===== config.mk =====
export PLATFORM = asap7
export DESIGN_NAME = lte_ul_path_pow_rd
export DESIGN_NICKNAME = d
export VERILOG_FILES = /design/src/rtl/lte_ul_path_pow_rd.sv
export SDC_FILE = /design/constraint.sdc
export NUM_CORES = 1
export LEC_CHECK = 0
export BUFFER_PORTS_ARGS = -buffer_cell BUFx2_ASAP7_75t_R
export CAP_MARGIN = 20
export CORE_MARGIN = 0.5
export CORE_UTILIZATION = 55
export CORNER = BC
export DETAILED_ROUTE_END_ITERATION = 8
export PLACE_DENSITY = 0.83
export SLEW_MARGIN = 20
export SYNTH_ARGS = -nofsm -noshare
export SYNTH_HDL_FRONTEND = slang
export SYNTH_SLANG_ARGS = --single-unit

===== constraint.sdc =====
# times in ps, capacitances in fF
create_clock -name clk_apb -period 490 [get_ports clk_apb]
set_input_delay 49 -clock clk_apb [delete_from_list [all_inputs] [get_ports clk_apb]]
set_output_delay 49 -clock clk_apb [all_outputs]
set_load 2 [all_outputs]

===== src/rtl/lte_ul_path_pow_rd.sv =====
// Uplink power-detect result reader: triggers a capture, waits out the capture window,
// then reads the 160x32 result RAM and streams one saturated 64-bit power total per subframe.
module lte_ul_path_pow_rd #(
  parameter int          TRIG_HOLD = 4,
  parameter logic [31:0] WAIT_CYC  = 32'd300000000,
  parameter int          RD_LAT    = 2
) (
  input  logic        clk_apb,
  input  logic        asy_rst_n,
  input  logic        i_start,
  input  logic        i_abort,
  output logic [31:0] o_pd_trig,
  output logic [31:0] o_raddr,
  input  logic [31:0] i_rdata,
  output logic        o_sf_valid,
  input  logic        i_sf_ready,
  output logic [3:0]  o_sf_idx,
  output logic [63:0] o_sf_pow,
  output logic        o_busy,
  output logic        o_done
);

  typedef enum logic [2:0] {
    S_IDLE, S_TRIG, S_WAIT, S_READ, S_OUT, S_DONE
  } state_t;

  state_t          state;
  logic [7:0]      trig_cnt;
  logic [31:0]     wait_cnt;
  logic [3:0]      sf;
  logic [4:0]      iss_cnt;
  logic [2:0]      hi_cnt;
  logic [31:0]     lo_word;
  logic [66:0]     acc, acc_nxt;
  logic [RD_LAT:0] vld_pipe, half_pipe;

  logic            xfer, wait_done, ret, last_ret;
  logic            issue, issue_half;
  logic [7:0]      issue_addr;

  // Entry into READ issues the first address on the same edge, so the 16
  // reads of a subframe land in the first 16 READ cycles with no bubble.
  always_comb begin
    xfer       = o_sf_valid & i_sf_ready;
    wait_done  = (state == S_WAIT) && (wait_cnt == WAIT_CYC - 32'd1);
    acc_nxt    = acc + {3'b000, i_rdata, lo_word};
    ret        = (state == S_READ) && vld_pipe[RD_LAT];
    last_ret   = ret && half_pipe[RD_LAT] && (hi_cnt == 3'd7);
    issue      = 1'b0;
    issue_half = 1'b0;
    issue_addr = 8'd0;
    if (!i_abort) begin
      case (state)
        S_WAIT: if (wait_done) issue = 1'b1;
        S_READ: if (iss_cnt < 5'd16) begin
          issue      = 1'b1;
          issue_half = iss_cnt[0];
          issue_addr = {sf, iss_cnt[3:0]};
        end
        S_OUT: if (xfer && sf != 4'd9) begin
          issue      = 1'b1;
          issue_addr = {sf + 4'd1, 4'd0};
        end
        default: ;
      endcase
    end
  end

  always_ff @(posedge clk_apb or negedge asy_rst_n) begin
    if (!asy_rst_n) begin
      state      <= S_IDLE;
      trig_cnt   <= '0;
      wait_cnt   <= '0;
      sf         <= '0;
      iss_cnt    <= '0;
      hi_cnt     <= '0;
      lo_word    <= '0;
      acc        <= '0;
      vld_pipe   <= '0;
      half_pipe  <= '0;
      o_pd_trig  <= '0;
      o_raddr    <= '0;
      o_sf_valid <= 1'b0;
      o_sf_idx   <= '0;
      o_sf_pow   <= '0;
      o_busy     <= 1'b0;
      o_done     <= 1'b0;
    end else begin
      vld_pipe  <= {vld_pipe[RD_LAT-1:0], issue};
      half_pipe <= {half_pipe[RD_LAT-1:0], issue_half};
      if (issue) o_raddr <= {24'd0, issue_addr};

      if (i_abort) begin
        // Flushing the tag pipe drops any read data still on its way back.
        state      <= S_IDLE;
        vld_pipe   <= '0;
        acc        <= '0;
        hi_cnt     <= '0;
        iss_cnt    <= '0;
        trig_cnt   <= '0;
        wait_cnt   <= '0;
        o_pd_trig  <= '0;
        o_sf_valid <= 1'b0;
        o_busy     <= 1'b0;
        o_done     <= 1'b0;
      end else begin
        case (state)
          S_IDLE: begin
            o_done <= 1'b0;
            if (i_start) begin
              state     <= S_TRIG;
              trig_cnt  <= '0;
              o_pd_trig <= 32'd1;
              o_busy    <= 1'b1;
            end
          end
          S_TRIG: begin
            trig_cnt <= trig_cnt + 8'd1;
            if (trig_cnt == 8'(TRIG_HOLD - 1)) begin
              o_pd_trig <= '0;
              wait_cnt  <= '0;
              state     <= S_WAIT;
            end
          end
          S_WAIT: begin
            wait_cnt <= wait_cnt + 32'd1;
            if (wait_done) begin
              sf      <= '0;
              acc     <= '0;
              hi_cnt  <= '0;
              iss_cnt <= 5'd1;
              state   <= S_READ;
            end
          end
          S_READ: begin
            if (iss_cnt < 5'd16) iss_cnt <= iss_cnt + 5'd1;
            if (ret) begin
              if (half_pipe[RD_LAT]) begin
                acc    <= acc_nxt;
                hi_cnt <= hi_cnt + 3'd1;
              end else begin
                lo_word <= i_rdata;
              end
            end
            if (last_ret) begin
              o_sf_valid <= 1'b1;
              o_sf_idx   <= sf;
              o_sf_pow   <= (|acc_nxt[66:64]) ? 64'hFFFF_FFFF_FFFF_FFFF : acc_nxt[63:0];
              state      <= S_OUT;
            end
          end
          S_OUT: begin
            if (xfer) begin
              o_sf_valid <= 1'b0;
              if (sf == 4'd9) begin
                o_done <= 1'b1;
                state  <= S_DONE;
              end else begin
                sf      <= sf + 4'd1;
                acc     <= '0;
                hi_cnt  <= '0;
                iss_cnt <= 5'd1;
                state   <= S_READ;
              end
            end
          end
          S_DONE: begin
            o_done <= 1'b0;
            o_busy <= 1'b0;
            state  <= S_IDLE;
          end
          default: state <= S_IDLE;
        endcase
      end
    end
  end

endmodule

==> metrics.md, run 1 <==
| Metric | Value |
|---|---|
| Status | `finished clean` |
| Pre-antenna DRT Iters | `4` |
| Crit-path leading delay family | `compound AO/OA/AOI/OAI gates` |
| R2r worst-path depth | `13` |
| Clock sinks | `240` |
| Min-delay worst type | `primary input to flip-flop` |
| Final WL | `5360 um` |
| Antenna-violating nets left | `0` |
| Slew @ Worst Pin | `151 ps` |
| CTS Buf Count | `29` |
| Port bufs | `116` |
| #FFs+latches synth | `240` |
| CP endpoint kind | `flip-flop` |
| Fin. Hold Viols | `0` |
| Peak supply drop | `0.00391 V` |
| CP Data Arrival Time | `520 ps` |
| I/O pin total | `172` |
| Die area | `492 um2` |
| Sequential fraction of the synthesis area | `0.369` |
| Fin area | `276 um2` |
| Share of cells above drive strength 1 | `0.345` |
| Setup TNS | `0 ps` |
| GP Congestion | `0.616` |
| Sequential Area | `91.0 um2` |
| GRT Residual Overflow | `0` |
| Post-synthesis xor/xnor area fraction | `0.0930` |
| DRC viols | `0` |
| Min Hold Slack | `3.41 ps` |
| Vias | `18200` |
| Reg-to-reg endpoint | `o_sf_pow[8]` |
| First DRT Iteration DRCs | `315` |
| Final net count | `2176` |
| Area grow syn2layout | `12.0%` |
| Post-CTS Setup Inserts | `0` |
| Mapped Area | `247 um2` |
| Diode count | `0` |
| Post-place instance area | `262 um2` |
| Worst R2R Start | `lo_word[0]` |
| Relative slew slack | `0.529` |
| Setup Skew | `7.10 ps` |
| Core ar. | `445 um2` |
| Ys flop type | `DFFASRHQNx1` |
| Largest family of logic cells by synthesized area | `compound AO/OA/AOI/OAI gates` |
| TritonCTS clock tree | `built` |
| # fillers | `2203` |
| Post-synthesis compound-gate area fraction | `0.245` |
| YS warnings | `1` |
| Final Util | `0.621` |
| Hold Path End | `lo_word[9]` |
| Mapped Avg Cell Area | `0.140 um2` |
| DIE WIDTH | `22.2 um` |
| Fin crit period | `456 ps` |
| Worst-path cell chain | `NOR2x1 > FAx1 > MAJx2 > MAJx2 > OAI21x1 > AOI221x1 > OA21x2 > OA31x2 > OR4x2 > AND5x1 > OA21x2 > BUFx6f > AOI22x1` |
| Hold Crit Depth | `3` |
| Power Density | `7520 nW/um2` |
| Final setup viols | `0` |
| Root Driver | `BUFx4` |
| Number of vias per cell | `7.83` |
| H-tree levels | `1` |
| Initial Util | `0.555` |
| Max-slew violation count | `0` |
| Cts repair resizes | `0` |
| Max-cap violations | `0` |
| CP Class | `flip-flop to flip-flop` |
| Clk Latency, worst-skew pair | `81 ps` |
| Cell variety after synth | `46` |
| Fmax | `2190 MHz` |
| Worst hold path startpoint | `i_rdata[9]` |
| RSZ-0062 raised after global routing | `false` |
| Tot GR Track Use | `0.130` |
| Cell Rows | `78` |
| Cells after Synth | `1767` |
| Adder-Cell Fraction of Synth Area | `0.0280` |
| CTS clk-pin slew, worst paths | `13 ps` |
| Wire per inst | `2.32 um` |
| CP Buf/Inv Count | `1` |
| Critical-path top delay cell | `DFFASRHQNx1` |
| Vias in the first global route | `16300` |
| Tcrit/Tclk final | `0.931` |
| Longest Clk Path Bufs | `3` |
| Setup crit start kind | `flip-flop` |
| Peak per-stage delay on the critical path | `60 ps` |
| Critical Path RT | `553 ps` |
| First-pass GRT wire length | `8290 um` |
| Largest net degree at the start of global routing | `87` |
| Leak | `167 nW` |
| Asr flop ratio synth | `1.00` |
| HPWL after detailed placement | `4140 um` |
| Chip Height | `22.2 um` |
| Simple-Gate Fraction of Synth Area | `0.180` |
| R2R Setup Slk | `34 ps` |
| Area of the multi-input gates | `135 um2` |
| CP Max Fanout | `28` |
-- per-layer routing --
metal,wire length (um),track usage
M5,122,0.0218
M7,0,0
M6,3,0
M3,2850,0.287
M4,611,0.0228
M2,1780,0.300
-- cells in the mapped netlist, types with 23 or more instances --
| master | instances | share of area |
|---|---|---|
| OR2x2 | 53 | 0.019 |
| OAI21x1 | 46 | 0.022 |
| XNOR2x2 | 69 | 0.045 |
| INVx1 | 200 | 0.035 |
| NAND2x1 | 72 | 0.026 |
| OA21x2 | 80 | 0.033 |
| AND3x1 | 75 | 0.027 |
| AND4x1 | 33 | 0.014 |
| AOI22x1 | 55 | 0.033 |
| BUFx2 | 124 | 0.037 |
| OAI22x1 | 56 | 0.033 |
| OR3x1 | 42 | 0.015 |
| MAJx2 | 51 | 0.027 |
| NOR2x1 | 67 | 0.024 |
| XOR2x2 | 74 | 0.048 |
| AO32x1 | 23 | 0.011 |
| AO21x1 | 123 | 0.044 |
| AND2x2 | 103 | 0.037 |
| DFFASRHQNx1 | 240 | 0.37 |
| OA211x2 | 29 | 0.014 |
-- state kept, by name, summed over array words and instances (netlist names), 4 cells and up --
signal / cells
acc: 67
o_sf_pow: 64
lo_word: 32
wait_cnt: 32
o_raddr: 8
trig_cnt: 8
iss_cnt: 5
o_sf_idx: 4
sf: 4
-- final cells by class --
| type | count | area share |
|---|---|---|
| multi-input combinational | 1181 | 0.488 |
| sequential | 240 | 0.330 |
| timing repair buffer | 190 | 0.0542 |
| tie | 295 | 0.0467 |
| inverter | 201 | 0.0319 |
| clock buffer | 50 | 0.0308 |
| tap | 156 | 0.0165 |
| clock inverter | 4 | 0.00222 |
-- what timing repair did --
| item | in CTS | in global routing |
|---|---|---|
| setup endpoints to repair | 0 | 0 |
| endpoints found under the hold margin | 45 | 27 |
| hold buffers | 48 | 9 |
-- cells in the final DEF, fill, tap and decap left out, types with 67 or more instances in the layout --
master,count
NOR2x1,67
AND3x1,74
AND2x2,103
XNOR2x2,69
AO21x1,123
XOR2x2,74
DFFASRHQNx1,240
BUFx2,175
NAND2x1,71
INVx1,200
OA21x2,80
TIEHIx1,240
-- worst max path at each step --
stage | startpoint | to | slack [ps] | cells past startpoint
floorplan | lo_word[0] | o_sf_pow[0] | 100 | 16
global placement | lo_word[0] | o_sf_pow[7] | 53 | 13
detailed placement | lo_word[0] | o_sf_pow[8] | 46 | 13
CTS | lo_word[0] | o_sf_pow[15] | 43 | 13
global route | lo_word[0] | o_sf_pow[22] | 23 | 13
finish | lo_word[0] | o_sf_pow[8] | 34 | 13
-- per-stage QoR --
stage	cells	setup WS (ps)	total power [mW]
2_1_floorplan	2060	99.6	1.25
3_3_place_gp	2205	52.5	1.33
3_5_place_dp	2205	45.7	1.33
4_1_cts	2307	43.3	2.07
5_1_grt	2317	23.4	2.13
6_report	2317	33.7	2.08
-- worst reg2reg max path, stage by stage (launching register included) --
cell	delay, ps
DFFASRHQNx1	60
NOR2x1	17
FAx1	23
MAJx2	25
MAJx2	24
OAI21x1	25
AOI221x1	34
OA21x2	32
OA31x2	27
OR4x2	41
AND5x1	31
OA21x2	38
BUFx6f	34
AOI22x1	29
-- report_power, final --
| group | switching [mW] | internal, mW | leakage, nW | total, mW |
|---|---|---|---|---|
| logic | 0.390 | 0.307 | 132 | 0.697 |
| registers | 0.0635 | 0.579 | 27.0 | 0.643 |
| clock network | 0.280 | 0.456 | 7.75 | 0.736 |
| total | 0.734 | 1.34 | 167 | 2.08 |
-- cell families (layout without fill, tap and decap cells) --
group	Yosys count	in the layout
buf+inv	344	445
fa+ha+maj	52	52
xor+xnor	143	143
compound gates	499	499
other cells	2	295
simple gates	487	487
flops	240	240
(Power assumes the default switching activity.)
==> inputs of run 2 (changes only) <==
--- a/config.mk
+++ b/config.mk
@@ -8,10 +8,10 @@
 export BUFFER_PORTS_ARGS = -buffer_cell BUFx2_ASAP7_75t_R
 export CAP_MARGIN = 20
 export CORE_MARGIN = 0.5
-export CORE_UTILIZATION = 55
+export CORE_UTILIZATION = 50
 export CORNER = BC
 export DETAILED_ROUTE_END_ITERATION = 8
-export PLACE_DENSITY = 0.83
+export PLACE_DENSITY = 0.78
 export SLEW_MARGIN = 20
 export SYNTH_ARGS = -nofsm -noshare
 export SYNTH_HDL_FRONTEND = slang
==> constraint.sdc (replaced) <==
# times in ps, capacitances in fF
create_clock -name clk_apb -period 490 [get_ports clk_apb]
set_input_delay 49 -clock clk_apb [delete_from_list [all_inputs] [get_ports clk_apb]]
set_output_delay 49 -clock clk_apb [all_outputs]
set_load 0.5 [all_outputs]
==> metrics.md, run 2 (synthesized netlist as in run 1, its figures left out) <==
| Metric | Value |
|---|---|
| Pre-antenna DRT Iters | `4 (unchanged)` |
| Fmax | `2110 MHz (was 2190 MHz)` |
| Grt M4 use | `0.0246 (was 0.0228)` |
| Top Registers | `acc x67, o_sf_pow x64 (unchanged)` |
| Worst R2R Start | `lo_word[0] (unchanged)` |
| CTS Buf Count | `15 (was 29)` |
| # fillers | `2422 (was 2203)` |
| Chip Height | `23.2 um (was 22.2 um)` |
| Max-cap violations | `0 (unchanged)` |
| Worst-path cell chain | `NOR2x1 > FAx1 > MAJx2 > MAJx2 > OAI21x1 > AOI221x1 > OA21x2 > OA31x2 > OR4x2 > AND5x1 > OA21x2 > BUFx3 > AOI22x1 (was NOR2x1 > FAx1 > MAJx2 > MAJx2 > OAI21x1 > AOI221x1 > OA21x2 > OA31x2 > OR4x2 > AND5x1 > OA21x2 > BUFx6f > AOI22x1)` |
| Tot GR Track Use | `0.118 (was 0.130)` |
| Critical Path RT | `538 ps (was 553 ps)` |
| Cell Rows | `82 (was 78)` |
| Total power | `1.91 mW (was 2.08 mW)` |
| Largest net degree at the start of global routing | `63 (was 87)` |
| Final WL | `5330 um (was 5360 um)` |
| DRC viols | `0 (unchanged)` |
| Critical Path Start | `lo_word[0] (unchanged)` |
| Commonest non-fill, non-tap cells in the layout | `240 x DFFASRHQNx1, 240 x TIEHIx1, 200 x INVx1 (unchanged)` |
| Placed Cells | `2215 (was 2205)` |
| Clk Latency, worst-skew pair | `66 ps (was 81 ps)` |
| GP Congestion | `0.603 (was 0.616)` |
| CP Buf/Inv Count | `1 (unchanged)` |
| Min-delay worst type | `primary input to async pin (was primary input to flip-flop)` |
| Leak | `162 nW (was 167 nW)` |
| CP endpoint kind | `flip-flop (unchanged)` |
| I/O pin total | `172 (unchanged)` |
| H-tree levels | `1 (unchanged)` |
| HPWL after detailed placement | `4170 um (was 4140 um)` |
| Area grow syn2layout | `9.39% (was 12.0%)` |
| Port bufs | `116 (unchanged)` |
| Die area | `539 um2 (was 492 um2)` |
| Routing usage on M2 | `0.279 (was 0.300)` |
| Setup Skew | `6.89 ps (was 7.10 ps)` |
| Reg-to-reg endpoint | `o_sf_pow[7] (was o_sf_pow[8])` |
| Slew @ Worst Pin | `176 ps (was 151 ps)` |
| DIE WIDTH | `23.2 um (was 22.2 um)` |
| CP Max Fanout | `20 (was 28)` |
| GRT Residual Overflow | `0 (unchanged)` |
| Vias | `17700 (was 18200)` |
| First-pass GRT wire length | `8250 um (was 8290 um)` |
| R2R Setup Slk | `16 ps (was 34 ps)` |
| CP Class | `flip-flop to flip-flop (unchanged)` |
| Status | `finished clean (unchanged)` |
| Sequential Area | `91.0 um2 (unchanged)` |
| Wire per inst | `2.37 um (was 2.32 um)` |
| Tcrit/Tclk final | `0.968 (was 0.931)` |
| Relative slew slack | `0.450 (was 0.529)` |
| Power Density | `7060 nW/um2 (was 7520 nW/um2)` |
| RSZ-0062 raised after global routing | `false (unchanged)` |
| Root Driver | `BUFx8 (was BUFx4)` |
| Number of flip-flops in the largest register | `67 (unchanged)` |
| Antenna-violating nets left | `0 (unchanged)` |
| R2r worst-path depth | `13 (unchanged)` |
| Max-slew violation count | `0 (unchanged)` |
| Fin crit period | `474 ps (was 456 ps)` |
| Longest Clk Path Bufs | `3 (unchanged)` |
| Peak per-stage delay on the critical path | `60 ps (about the same)` |
| Vias in the first global route | `15700 (was 16300)` |
| First DRT Iteration DRCs | `437 (was 315)` |
| Cts repair resizes | `0 (unchanged)` |
| Setup crit start kind | `flip-flop (unchanged)` |
| TritonCTS clock tree | `built (unchanged)` |
| Final Non-Filler Cells | `2249 (was 2317)` |
| Number of vias per cell | `7.87 (was 7.83)` |
| Share of cells above drive strength 1 | `0.321 (was 0.345)` |
| Crit-path leading delay family | `compound AO/OA/AOI/OAI gates (unchanged)` |
| CP Data Arrival Time | `522 ps (was 520 ps)` |
| Largest register by flop count | `acc (unchanged)` |
| Clock sinks | `240 (unchanged)` |
| Fin. Hold Viols | `0 (unchanged)` |
| CTS clk-pin slew, worst paths | `15 ps (was 13 ps)` |
| Grt M3 use | `0.249 (was 0.287)` |
| Final net count | `2114 (was 2176)` |
| Critical-path top delay cell | `DFFASRHQNx1 (unchanged)` |
| Area of the multi-input gates | `135 um2 (unchanged)` |
| GRT Max-Usage Layer | `M2 (unchanged)` |
| Core ar. | `490 um2 (was 445 um2)` |
| Final setup viols | `0 (unchanged)` |
| Diode count | `0 (unchanged)` |
| Peak supply drop | `0.00324 V (was 0.00391 V)` |
| Initial Util | `0.503 (was 0.555)` |
| Setup TNS | `0 ps (unchanged)` |
[run 2: worst max path at each step]
stage              endpoint  slack, ps  cells after the start
2_1_floorplan   o_sf_pow[0]        100                     16
3_5_place_dp   o_sf_pow[12]         33                     13
4_1_cts        o_sf_pow[12]         24                     13
6_report        o_sf_pow[7]         16                     13
5_1_grt        o_sf_pow[12]          9                     13
3_3_place_gp   o_sf_pow[12]         38                     13
[run 2: cell type report]
class	instances	share of cell area
clock buffers	22	0.0202
well taps	164	0.0177
clock inverters	4	0.00335
multi-input cells	1181	0.499
flip-flops and latches	240	0.337
repair buffers	142	0.0415
tie cells	295	0.0478
inverters	201	0.0326
[run 2: layer usage]
metal  up-vias  wire, um
M3        1189      2720
M2        9967      1860
M7           -         0
M4         172       568
M6           2         0
M1        6376         -
M5           2       186
[run 2: repair_timing]
item | 4_1_cts | 5_1_grt
hold buffers | 8 | 0
setup buffers | 0 | 0
hold endpoints to repair | 18 | 0
[run 2: metrics by stage]
| step | hold slack, ps | area, um2 | setup WS (ps) | utilization |
|---|---|---|---|---|
| 3_5_place_dp | 31.5 | 263 | 32.6 | 0.536 |
| 6_report | 1.76 | 270 | 15.7 | 0.550 |
| 5_1_grt | 0.142 | 270 | 9.37 | 0.550 |
| 4_1_cts | 0.104 | 270 | 24.2 | 0.550 |
| 2_1_floorplan | 30.8 | 259 | 99.6 | - |
| 3_3_place_gp | 31.8 | 263 | 37.7 | 0.536 |
[run 2: report_power, final]
group	leakage (nW)	internal, mW	switching (mW)	total, mW
Combinational	130	0.300	0.375	0.676
Sequential	27.0	0.579	0.0628	0.642
Clock	5.70	0.315	0.274	0.588
[run 2: worst register-to-register path: stages (launching register included)]
cell and delay (ps):
DFFASRHQNx1 60, NOR2x1 17, FAx1 23, MAJx2 25, MAJx2 24, OAI21x1 25
AOI221x1 36, OA21x2 33, OA31x2 27, OR4x2 40, AND5x1 31, OA21x2 50
BUFx3 49, AOI22x1 13
==> inputs of run 3 (changes only) <==
--- a/config.mk
+++ b/config.mk
@@ -12,6 +12,7 @@
 export CORNER = BC
 export DETAILED_ROUTE_END_ITERATION = 8
 export PLACE_DENSITY = 0.78
+export RECOVER_POWER = 100
 export SLEW_MARGIN = 20
 export SYNTH_ARGS = -nofsm -noshare
 export SYNTH_HDL_FRONTEND = slang
==> metrics.md, run 3 (synthesized netlist as in run 1, its figures left out) <==
| Metric | Value |
|---|---|
| First DRT Iteration DRCs | `481 (was 437)` |
| RSZ-0062 raised after global routing | `false (unchanged)` |
| R2r worst-path depth | `13 (unchanged)` |
| Setup TNS | `0 ps (unchanged)` |
| Vias in the first global route | `15700 (unchanged)` |
| Fmax | `2090 MHz (was 2110 MHz)` |
| Cts repair resizes | `0 (unchanged)` |
| Hold Path End | `lo_word[28]` |
| Top Registers | `acc x67, o_sf_pow x64 (unchanged)` |
| CP Max Fanout | `20 (unchanged)` |
| Clock sinks | `240 (unchanged)` |
| Number of flip-flops in the largest register | `67 (unchanged)` |
| Min-delay worst type | `primary input to flip-flop (was primary input to async pin)` |
| Share of cells above drive strength 1 | `0.318 (was 0.321)` |
| Placed Cells | `2215 (unchanged)` |
| GRT Residual Overflow | `0 (unchanged)` |
| Post-CTS Setup Inserts | `0 (unchanged)` |
| Slew @ Worst Pin | `265 ps (was 176 ps)` |
| Total power | `1.90 mW (was 1.91 mW)` |
| R2R Setup Slk | `12 ps (was 16 ps)` |
| DIE WIDTH | `23.2 um (unchanged)` |
| Port bufs | `116 (unchanged)` |
| Fin crit period | `478 ps (was 474 ps)` |
| Power Density | `7080 nW/um2 (was 7060 nW/um2)` |
| Tcrit/Tclk final | `0.976 (was 0.968)` |
| CP Class | `flip-flop to flip-flop (unchanged)` |
| Worst R2R Start | `lo_word[0] (unchanged)` |
| Net Sw Frac | `0.373 (was 0.374)` |
| HPWL after detailed placement | `4170 um (unchanged)` |
| Core ar. | `490 um2 (unchanged)` |
| Setup crit start kind | `flip-flop (unchanged)` |
| Reg-to-reg endpoint | `o_sf_pow[7] (unchanged)` |
| Largest net degree at the start of global routing | `63 (unchanged)` |
| CTS Buf Count | `15 (unchanged)` |
| H-tree levels | `1 (unchanged)` |
| Area grow syn2layout | `9.16% (was 9.39%)` |
| First-pass GRT wire length | `8250 um (unchanged)` |
| Status | `finished clean (unchanged)` |
| Critical Path RT | `538 ps (about the same)` |
| Tot GR Track Use | `0.118 (unchanged)` |
| Root Driver | `BUFx8 (unchanged)` |
| Fin. Hold Viols | `0 (unchanged)` |
| M4 wire length | `569 um (was 568 um)` |
| CP endpoint kind | `flip-flop (unchanged)` |
| Wire per inst | `2.37 um (about the same)` |
| Share of total power in the clock network | `0.309 (about the same)` |
| # fillers | `2430 (was 2422)` |
| Final net count | `2114 (unchanged)` |
| Largest register by flop count | `acc (unchanged)` |
| Vias | `17700 (about the same)` |
| Peak supply drop | `0.00325 V (was 0.00324 V)` |
| Final WL | `5330 um (about the same)` |
| DRC viols | `0 (unchanged)` |
| TritonCTS clock tree | `built (unchanged)` |
| Clk Latency, worst-skew pair | `67 ps (was 66 ps)` |
| Leak | `161 nW (was 162 nW)` |
| Antenna-violating nets left | `0 (unchanged)` |
| Longest Clk Path Bufs | `3 (unchanged)` |
| CTS clk-pin slew, worst paths | `15 ps (about the same)` |
| I/O pin total | `172 (unchanged)` |
| Initial Util | `0.503 (unchanged)` |
| Final Non-Filler Cells | `2249 (unchanged)` |
| Commonest non-fill, non-tap cells in the layout | `240 x DFFASRHQNx1, 240 x TIEHIx1, 201 x INVx1 (was 240 x DFFASRHQNx1, 240 x TIEHIx1, 200 x INVx1)` |
| Sequential share of power | `0.337 (about the same)` |
| P_int | `1.20 mW (was 1.19 mW)` |
| Cell Rows | `82 (unchanged)` |
| Relative slew slack | `0.172 (was 0.450)` |
| Final setup viols | `0 (unchanged)` |
| GP Congestion | `0.603 (unchanged)` |
| Final Util | `0.549 (was 0.550)` |
| WL M3 | `2710 um (was 2720 um)` |
| CP Data Arrival Time | `526 ps (was 522 ps)` |
| Number of vias per cell | `7.87 (about the same)` |
| Setup Skew | `6.89 ps (about the same)` |
| Diode count | `0 (unchanged)` |
| M2 WL | `1860 um (about the same)` |
| Max-slew violation count | `0 (unchanged)` |
| Die area | `539 um2 (unchanged)` |
| Max-cap violations | `0 (unchanged)` |
| Chip Height | `23.2 um (unchanged)` |
| NetSw | `0.710 mW (was 0.712 mW)` |
| Combinational Power Share | `0.354 (was 0.355)` |
| Hold Crit Depth | `2` |
| Top Layer Used | `M5` |
| Pre-antenna DRT Iters | `4 (unchanged)` |
| Worst hold path startpoint | `i_rdata[28]` |
==> run 3: routing by layer <==
metal / GRT usage / vias up
M2: 0.279 / 9928
M1: - / 6376
M4: 0.0246 / 178
M5: 0.0256 / 0
M3: 0.249 / 1207
M7: 0 / -
M6: 0 / 0
==> run 3: timing repair <==
item / CTS / global route
hold buffers: 8 / 0
endpoints found under the hold margin: 18 / 0
setup endpoints to repair: 0 / 0
==> run 3: area by class of cell <==
cell class / count / area, um2 / area share
multi-input cells: 1181 / 135 / 0.500
well taps: 164 / 4.78 / 0.0178
clock inverters: 4 / 0.904 / 0.00336
clock buffers: 22 / 5.45 / 0.0203
tie cells: 295 / 12.9 / 0.0479
inverters: 201 / 8.79 / 0.0327
flip-flops and latches: 240 / 91.0 / 0.338
repair buffers: 142 / 10.7 / 0.0399
==> run 3: worst max-delay path, cell delays in order, from the launching register on <==
cell         delay (ps)
DFFASRHQNx1          60
NOR2x1               17
FAx1                 23
MAJx2                25
MAJx2                24
OAI21x1              25
AOI221x1             35
OA21x2               32
OA31x2               25
OR4x1                41
AND5x1               33
OA21x2               50
BUFx3                36
AOI22x1              13
==> run 3: worst max-delay path by stage <==
stage / from / end / slack (ps) / depth (start not counted)
floorplan: lo_word[0] / o_sf_pow[0] / 100 / 16
global placement: lo_word[0] / o_sf_pow[12] / 38 / 13
detailed placement: lo_word[0] / o_sf_pow[12] / 33 / 13
CTS: lo_word[0] / o_sf_pow[12] / 24 / 13
global route: lo_word[0] / o_sf_pow[12] / 5 / 13
finish: lo_word[0] / o_sf_pow[7] / 12 / 13
==> run 3: power by group through the flow <==
stage | sequential (mW) | combinational [mW] | clock [mW]
finish | 0.642 | 0.675 | 0.588
global route | 0.645 | 0.703 | 0.613
CTS | 0.641 | 0.671 | 0.594
detailed placement | 0.654 | 0.668 | 0
global placement | 0.652 | 0.662 | 0
floorplan | 0.627 | 0.610 | 0
==> run 3: metrics by stage <==
stage               hold WS (ps)  area (um2)  setup slack, ps
CTS                        0.104         270             24.2
global route               0.161         269             5.19
global placement            31.8         263             37.7
floorplan                   30.8         259             99.6
detailed placement          31.5         263             32.6
finish                      1.28         269             11.8
